<file path="config.mk">
export PLATFORM = asap7
export DESIGN_NAME = unified_memory_arbiter
export DESIGN_NICKNAME = d
export VERILOG_FILES = /design/src/rtl/mem_arb_pkg.sv /design/src/rtl/rr_arbiter2.sv /design/src/rtl/unified_memory_arbiter.sv
export SDC_FILE = /design/constraint.sdc
export NUM_CORES = 1
export LEC_CHECK = 0
export BUFFER_PORTS_ARGS = -buffer_cell BUFx2_ASAP7_75t_R
export CORE_MARGIN = 1.2
export CORE_UTILIZATION = 29
export CORNER = TC
export CTS_CLUSTER_SIZE = 8
export DETAILED_ROUTE_END_ITERATION = 10
export GPL_TIMING_DRIVEN = 0
export PLACE_DENSITY = 0.83
export SLEW_MARGIN = 25
export SYNTH_ARGS = -nofsm -noshare
export SYNTH_HDL_FRONTEND = slang
export SYNTH_SLANG_ARGS = --single-unit
</file>
<file path="constraint.sdc">
# times in ps, capacitances in fF
create_clock -name clk_i -period 320 [get_ports clk_i]
set_input_delay 32 -clock clk_i [delete_from_list [all_inputs] [get_ports clk_i]]
set_output_delay 32 -clock clk_i [all_outputs]
set_load 0.5 [all_outputs]
</file>
<file path="src/rtl/mem_arb_pkg.sv">
// mem_arb_pkg: shared request/response types and widths for unified_memory_arbiter
package mem_arb_pkg;
  localparam int NB_COL_DEF = 4;
  localparam int WORD_W = NB_COL_DEF * 8;
  typedef struct packed {
    logic                    we;
    logic [31:0]             addr;
    logic [NB_COL_DEF-1:0]   be;
    logic [WORD_W-1:0]       wdata;
  } mem_req_t;
  typedef struct packed {
    logic valid;
    logic id;
    logic err;
  } resp_tag_t;
endpackage

</file>
<file path="src/rtl/rr_arbiter2.sv">
// rr_arbiter2: two-way round-robin arbiter; valid in, one-hot grant out, rr_q flips to the loser on accept
module rr_arbiter2 (
  input  logic       clk_i,
  input  logic       rst_i,
  input  logic [1:0] valid,
  input  logic       accept,
  output logic [1:0] grant
);
  logic rr_q;
  always_comb grant = (valid == 2'b11) ? (rr_q ? 2'b10 : 2'b01) : valid;
  always_ff @(posedge clk_i)
    if (rst_i) rr_q <= 1'b0;
    else if (accept) rr_q <= ~grant[1];
endmodule

</file>
<file path="src/rtl/unified_memory_arbiter.sv">
// unified_memory_arbiter: round-robin share of memory port B between two requesters with tagged, fixed-latency responses
module unified_memory_arbiter
  import mem_arb_pkg::*;
#(
  parameter int RAM_DEPTH    = 512,
  parameter int NB_COL       = 4,
  parameter int READ_LATENCY = 1
) (
  input  logic                         clk_i,
  input  logic                         rst_i,
  input  logic [1:0]                   req_valid_i,
  output logic [1:0]                   req_ready_o,
  input  logic [1:0]                   req_we_i,
  input  logic [63:0]                  req_addr_i,
  input  logic [2*NB_COL-1:0]          req_be_i,
  input  logic [2*NB_COL*8-1:0]        req_wdata_i,
  output logic [1:0]                   resp_valid_o,
  output logic [1:0]                   resp_err_o,
  output logic [NB_COL*8-1:0]          resp_rdata_o,
  output logic                         mem_en_o,
  output logic [NB_COL-1:0]            mem_we_o,
  output logic [$clog2(RAM_DEPTH)-1:0] mem_addr_o,
  output logic [NB_COL*8-1:0]          mem_din_o,
  output logic                         mem_regce_o,
  output logic                         mem_rst_o,
  input  logic [NB_COL*8-1:0]          mem_dout_i
);
  localparam int AW = $clog2(RAM_DEPTH);
  localparam int DW = NB_COL * 8;
  logic [1:0] grant;
  logic       accept;
  logic       id;
  logic       in_range;
  logic       unused_addr_lsbs;
  mem_req_t   req;
  resp_tag_t  tag_q [READ_LATENCY];
  resp_tag_t  last;
  rr_arbiter2 u_arb (
    .clk_i  (clk_i),
    .rst_i  (rst_i),
    .valid  (req_valid_i),
    .accept (accept),
    .grant  (grant)
  );
  always_comb begin
    req_ready_o = rst_i ? 2'b00 : grant;
    accept      = |req_ready_o;
    id          = req_ready_o[1];
    req.we      = id ? req_we_i[1] : req_we_i[0];
    req.addr    = id ? req_addr_i[63:32] : req_addr_i[31:0];
    req.be      = id ? req_be_i[2*NB_COL-1:NB_COL] : req_be_i[NB_COL-1:0];
    req.wdata   = id ? req_wdata_i[2*DW-1:DW] : req_wdata_i[DW-1:0];
    in_range    = {2'b00, req.addr[31:2]} < 32'(RAM_DEPTH);
    mem_en_o    = accept & in_range;
    mem_we_o    = (mem_en_o & req.we) ? req.be : '0;
    mem_addr_o  = req.addr[AW+1:2];
    mem_din_o   = req.wdata;
    mem_regce_o = 1'b1;
    mem_rst_o   = rst_i;
    unused_addr_lsbs = ^req.addr[1:0];
  end
  always_ff @(posedge clk_i)
    if (rst_i) tag_q <= '{default: '0};
    else begin
      tag_q[0] <= '{valid: accept, id: id, err: accept & ~in_range};
      for (int i = 1; i < READ_LATENCY; i++) tag_q[i] <= tag_q[i-1];
    end
  always_comb begin
    last         = tag_q[READ_LATENCY-1];
    resp_valid_o = last.valid ? (last.id ? 2'b10 : 2'b01) : 2'b00;
    resp_err_o   = (last.valid & last.err) ? (last.id ? 2'b10 : 2'b01) : 2'b00;
    resp_rdata_o = (last.valid & ~last.err) ? mem_dout_i : '0;
  end
endmodule
</file>
==> metrics, run 1 <==
Area growth syn-to-layout 115%; Max Fclk 3220 MHz; Top-Level Pins 260; ratio of cells with drive above 1 in the final layout 0.732; Mapped Area 17.9 um2; Synth Area per Inst 0.0947 um2; leakage 36.7 nW; Crit. End Element output port; Setup Skew 1.77 ps; Setup CP Type reg -> out; most common cell after layout, fill and taps aside BUFx2; VDD IR max 1.04 mV; worst slew pin tran 52.9 ps; sequential share of the synthesized area 0.0652; DR WL M3 362 um; Final GP Congestion 0.596; multi-input logic area 14.6 um2; CP max FO 10; worst-path cell chain AND2x2 -> OR3x1 -> INVx2 -> BUFx6f -> BUFx3 -> AND2x2 -> AO21x1 -> BUFx2; Gate power share 0.759; vias per cell 5.80; vias in the first global route 2973; Die Area 105 um2; initial DRC count 67; Initial Util 0.304; H-Tree Depth 1; Initial DRT Pass Iterations 3; wire per inst 2.01 um; die width 10.3 um; FF/Latch Area 1.17 um2; Sw Ratio 0.320; Util after Layout 0.654; Vias 2925; commonest cells after routing, fill and taps aside BUFx2, AND2x2, AO21x1, AND3x1; top_reg_cell synth DFFHQNx1; post-route insts no fill 504; Max Slew Vio Count 0; Placed Instances 499; Diodes inserted 0; delay of the slowest critical-path stage 54 ps; Internal 0.0915 mW; layout net count 624; M4 wire length 229 um; critical path required time 288 ps; Max Cap Violations 0; Root Driver BUFx2; most used cell, CP AND2x2; Clk pin slew, worst setup/hold paths 11 ps; port buffer count 254; post-DP HPWL 937 um; clock buffer count from CTS 3; later-pin clock latency in the skew report 35 ps; CTS tree done; Total GRT Usage 0.109; M2 WL 283 um; largest net degree at the start of global routing 11; GRT overflow 0; relative slew slack 0.835; # DRC 0; RSZ-0062 raised after global routing yes; HP Class in -> reg; setup tns final 0 ps; DRT antenna net count 0; power after layout 0.135 mW; CP top delay family simple AND/OR/NAND/NOR gates; syn nets 363; final worst path period need 310 ps; CP bufs+invs 4; Syn Inst Count 189; cell row count 28; Clock Power Share 0.116; Num Clock Sinks 4; asr flop ratio synth 0; Yosys cell types 23; Setup violations, final 0; CP max stage cell DFFHQNx1; drt total wl 1010 um; Seq pwr share 0.125; final setup margin 9.61 ps; first-pass GRT wire length 1450 um; fin crit share 0.970; Ys Warns 1; P_sw 0.0431 mW; DP Worst Slack 38.3 ps; worst-case clock buffer depth 2; Die H 10.3 um; status finished, final reports clean; power per cell area 3500 nW/um2; Critical Path Start Type flop; core area 58.8 um2; synthesized flop and latch total 4; Fin. Hold Viols 0; fillcell total 363; Critical Path AT 278 ps
[path summary, 6_finish.rpt]
kind	startpoint	end	slack, ps	cells after the start
setup / recovery	u_arb.rr_q	mem_addr_o[5]	10	8
hold / removal	req_valid_i[0]	u_arb.rr_q	29	2
setup reg to reg	u_arb.rr_q	last[0]	101	6
hold reg to reg	u_arb.rr_q	u_arb.rr_q	107	4
[cell usage after synthesis (2+ instances only)]
| cell type | instances | share of area |
|---|---|---|
| AND2x2 | 44 | 0.22 |
| AO21x1 | 41 | 0.20 |
| AND3x1 | 33 | 0.16 |
| BUFx2 | 12 | 0.049 |
| NAND2x1 | 9 | 0.044 |
| OR4x1 | 9 | 0.051 |
| INVx1 | 8 | 0.020 |
| AOI221x1 | 4 | 0.046 |
| BUFx3 | 4 | 0.020 |
| DFFHQNx1 | 4 | 0.065 |
| OR3x1 | 4 | 0.020 |
| BUFx6f | 3 | 0.024 |
| OA21x2 | 2 | 0.011 |
| OAI21x1 | 2 | 0.013 |
| OR5x1 | 2 | 0.013 |
[logic make-up (layout without fill, tap and decap cells)]
group           after synthesis  after routing  share of synthesized area
simple gates                105            105                      0.527
compound gates               51             51                      0.289
buf+inv                      28            287                      0.116
flops                         4              4                     0.0652
other cells                   1              1                    0.00244
[per-stage QoR]
step	hold slack, ps	area (um2)
2_1_floorplan	42.7	17.9
3_3_place_gp	65.9	38.0
3_5_place_dp	67.0	38.0
4_1_cts	28.6	38.3
5_1_grt	27.7	38.5
6_report	28.9	38.5
[layer usage]
| layer | track usage | share of wire |
|---|---|---|
| M2 | 0.201 | 0.28 |
| M3 | 0.191 | 0.36 |
| M4 | 0.0862 | 0.23 |
| M5 | 0.0612 | 0.14 |
| M6 | 0 | 0 |
| M7 | 0 | 0 |
[power groups by stage]
stage | clock network, mW | registers, mW | logic, mW
after floorplan | 0 | 0.0172 | 0.0396
after global placement | 0 | 0.0173 | 0.100
after detailed placement | 0 | 0.0173 | 0.101
after CTS | 0.0158 | 0.0168 | 0.102
after global routing | 0.0172 | 0.0169 | 0.107
final | 0.0156 | 0.0169 | 0.102
[area by class of cell]
class / count / area share
multi-input combinational: 156 / 0.380
timing repair buffer: 256 / 0.486
buffer: 19 / 0.0440
tie: 1 / 0.00114
inverter: 9 / 0.0106
tap: 56 / 0.0425
sequential: 4 / 0.0303
clock buffer: 3 / 0.00569
[sequential cells by signal, indices dropped and copies added, names as in the netlist]
name,count
last,3
u_arb.rr_q,1
[what timing repair did]
item                       CTS  global route
pin swaps                    0             1
hold buffers                 0             0
setup buffers                1             1
resized for setup            0             1
setup endpoints to repair   13            30
[worst reg2reg max path, stage by stage (launching register included)]
cell and delay, ps:
DFFHQNx1 54, AND2x2 29, OR3x1 39, INVx2 14, OR4x1 19, BUFx6f 20
AND3x2 28
(Power assumes the default switching activity.)
==> run 2: changes to the inputs <==
ABC_AREA = 1   (was unset)
CORE_UTILIZATION = 31   (was 29)
GPL_ROUTABILITY_DRIVEN = 1   (was unset)
PLACE_DENSITY = 0.84   (was 0.83)
==> run 2 against run 1 <==
  * Sequential share of layout area decreased by 0.15 points
  * Worst hold slack gained 7.2 ps
  * Wire length decreased by 3.7%
  * Critical path depth fell by 2
  * Count of clock-buffer cells in the layout is the same
  * First-iteration DRC count shrank 30%
  * Clock power is essentially flat
  * Fmax grew 7.8%
  * Via count rose by 5.6%
  * Die area up 3.9%
  * Critical path type unchanged
  * Critical endpoint is now mem_din_o[13]
  * Largest cell class unchanged
  * Largest power group unchanged
  * Highest routed layer unchanged
==> metrics, run 2 <==
Num Clock Sinks 4 (unchanged); XOR/XNOR share of the synthesized area 0 (unchanged); # DRC 0 (unchanged); initial DRC count 47 (was 67); top cells by count, synth AND3x1, AO21x1, NOR2x1 (was AND2x2, AO21x1, AND3x1); sequential share of the synthesized area 0.0580 (was 0.0652); post-synth top area cell AND3x1 (was AND2x2); Vias 3089 (was 2925); top_reg_cell synth DFFHQNx1 (unchanged); Synth Area per Inst 0.0910 um2 (was 0.0947 um2); synthesized flop and latch total 4 (unchanged); Final GP Congestion 0.593 (was 0.596); most common cell after layout, fill and taps aside BUFx2 (unchanged); Critical Path Start Type flop (unchanged); leakage 35.5 nW (was 36.7 nW); cell row count 29 (was 28); Die Area 109 um2 (was 105 um2); top post-synthesis cells by area AND3x1, AO21x1, NOR2x1 (was AND2x2, AO21x1, AND3x1); DR WL M3 357 um (was 362 um); Clk pin slew, worst setup/hold paths 10 ps (was 11 ps); Max Cap Violations 0 (unchanged); Seq pwr share 0.117 (was 0.125); Internal 0.0938 mW (was 0.0915 mW); worst-case clock buffer depth 2 (unchanged); largest family of logic cells by synthesized area simple AND/OR/NAND/NOR gates (unchanged); syn nets 395 (was 363); Total GRT Usage 0.103 (was 0.109); M4 wire length 191 um (was 229 um); later-pin clock latency in the skew report 34 ps (was 35 ps); post-route insts no fill 536 (was 504); VDD IR max 1.11 mV (was 1.04 mV); Yosys top cell area share 0.352 (was 0.215); clock buffer count from CTS 3 (unchanged); final setup margin 31.9 ps (was 9.61 ps); Top-Level Pins 260 (unchanged); Sw Ratio 0.352 (was 0.320); fin crit share 0.900 (was 0.970); core area 62.6 um2 (was 58.8 um2); Setup violations, final 0 (unchanged); Placed Instances 533 (was 499); post-synthesis simple-gate area fraction 0.606 (was 0.527); Critical Path AT 256 ps (was 278 ps); port buffer count 254 (unchanged); ratio of cells with drive above 1 in the final layout 0.609 (was 0.732); asr flop ratio synth 0 (unchanged); die width 10.5 um (was 10.3 um); Fin. Hold Viols 0 (unchanged); Initial Util 0.321 (was 0.304); setup tns final 0 ps (unchanged); drt total wl 976 um (was 1010 um); relative slew slack 0.802 (was 0.835); P_sw 0.0509 mW (was 0.0431 mW); Yosys cell types 19 (was 23); CP max stage cell DFFHQNx1 (unchanged); Diodes inserted 0 (unchanged); post-DP HPWL 906 um (was 937 um); CTS tree done (unchanged); RSZ-0062 raised after global routing no (was yes); R2R Setup Slk 139 ps (was 101 ps); Ys Warns 1 (unchanged); post-synthesis adder-cell area fraction 0 (unchanged); CP max FO 10 (unchanged); Largest register FFs 3 (unchanged); # Post-CTS Setup Buffers 0 (was 1); dominant cell by count in the synthesized netlist AND3x1 (was AND2x2); worst slew pin tran 63.3 ps (was 52.9 ps); final worst path period need 288 ps (was 310 ps); GRT overflow 0 (unchanged); commonest cells after routing, fill and taps aside BUFx2, AND3x1, AO21x1, NOR2x1, NAND2x1 (was BUFx2, AND2x2, AO21x1, AND3x1); Mapped Area 20.1 um2 (was 17.9 um2); Gate power share 0.777 (was 0.759); Setup Skew 1.29 ps (was 1.77 ps); status finished, final reports clean (unchanged); vias per cell 5.76 (was 5.80); cts repair resizes 0 (unchanged); wire per inst 1.82 um (was 2.01 um); hold buffer count at CTS 0 (unchanged); Clock Power Share 0.105 (was 0.116); delay of the slowest critical-path stage 55 ps (was 54 ps); DP Worst Slack 66.3 ps (was 38.3 ps); Die H 10.5 um (was 10.3 um); Crit. End Element output port (unchanged); Area growth syn-to-layout 102% (was 115%); HP Class in -> reg (unchanged); largest net degree at the start of global routing 11 (unchanged); critical path required time 288 ps (about the same); H-Tree Depth 1 (unchanged); Syn Inst Count 221 (was 189); Util after Layout 0.648 (was 0.654); Initial DRT Pass Iterations 3 (unchanged); most used cell, CP BUFx2 (was AND2x2); vias in the first global route 3132 (was 2973); layout net count 654 (was 624); worst-path cell chain NAND2x1 -> BUFx2 -> BUFx2 -> AND3x1 -> AO21x1 -> BUFx2 (was AND2x2 -> OR3x1 -> INVx2 -> BUFx6f -> BUFx3 -> AND2x2 -> AO21x1 -> BUFx2); DRT antenna net count 0 (unchanged); M2 WL 290 um (was 283 um); power per cell area 3570 nW/um2 (was 3500 nW/um2); first-pass GRT wire length 1480 um (was 1450 um); post-synthesis compound-gate area fraction 0.223 (was 0.289); Max Slew Vio Count 0 (unchanged); fillcell total 389 (was 363); Setup CP Type reg -> out (unchanged); Root Driver BUFx2 (unchanged); Max Fclk 3470 MHz (was 3220 MHz)
## run 2: final timing paths
kind                  startpoint            end  cells after the start
setup / recovery      u_arb.rr_q  mem_din_o[13]                      6
hold / removal    req_valid_i[0]     u_arb.rr_q                      2
setup reg to reg      u_arb.rr_q        last[0]                      6
hold reg to reg       u_arb.rr_q     u_arb.rr_q                      2
## run 2: routing by layer
metal | up-vias | share of wire | GRT usage
M2 | 1372 | 0.30 | 0.185
M3 | 318 | 0.37 | 0.172
M6 | 0 | 0 | 0
M4 | 122 | 0.20 | 0.0786
M5 | 0 | 0.14 | 0.0796
M1 | 1277 | - | -
M7 | - | 0 | 0
## run 2: metrics by stage
step	hold WS [ps]	area (um2)	power, mW
2_1_floorplan	51.1	20.1	0.0660
5_1_grt	34.8	40.5	0.152
3_3_place_gp	72.2	40.3	0.129
6_report	36.1	40.5	0.145
3_5_place_dp	73.4	40.3	0.130
4_1_cts	35.5	40.5	0.146
## run 2: critical path: cells and delay by family, from the launching register on
| kind | cells | cell delay, ps |
|---|---|---|
| AO/OA/AOI/OAI | 1 | 17 |
| AND/OR/NAND/NOR | 2 | 55 |
| flip-flops | 1 | 55 |
| buffers and inverters | 3 | 92 |
## run 2: area by class of cell
cell class	instances	area (um2)	area share
tie cells	1	0.0437	0.00108
inverters	9	0.452	0.0112
flip-flops and latches	4	1.17	0.0288
multi-input cells	183	16.7	0.412
well taps	58	1.69	0.0417
clock buffers	3	0.219	0.00540
plain buffers	24	1.76	0.0435
repair buffers	254	18.5	0.457
## run 2: cell families after synthesis
kind of cell           count (synthesis)
flip-flops                             4
buffers and inverters                 33
other                                  1
AND/OR/NAND/NOR                      134
AO/OA/AOI/OAI                         49
## run 2: power by group through the flow
stage               combinational (mW)  clock [mW]  sequential [mW]
floorplan                       0.0488           0           0.0171
global placement                 0.112           0           0.0173
detailed placement               0.113           0           0.0173
CTS                              0.113      0.0154           0.0170
global route                     0.119      0.0166           0.0171
finish                           0.113      0.0153           0.0170
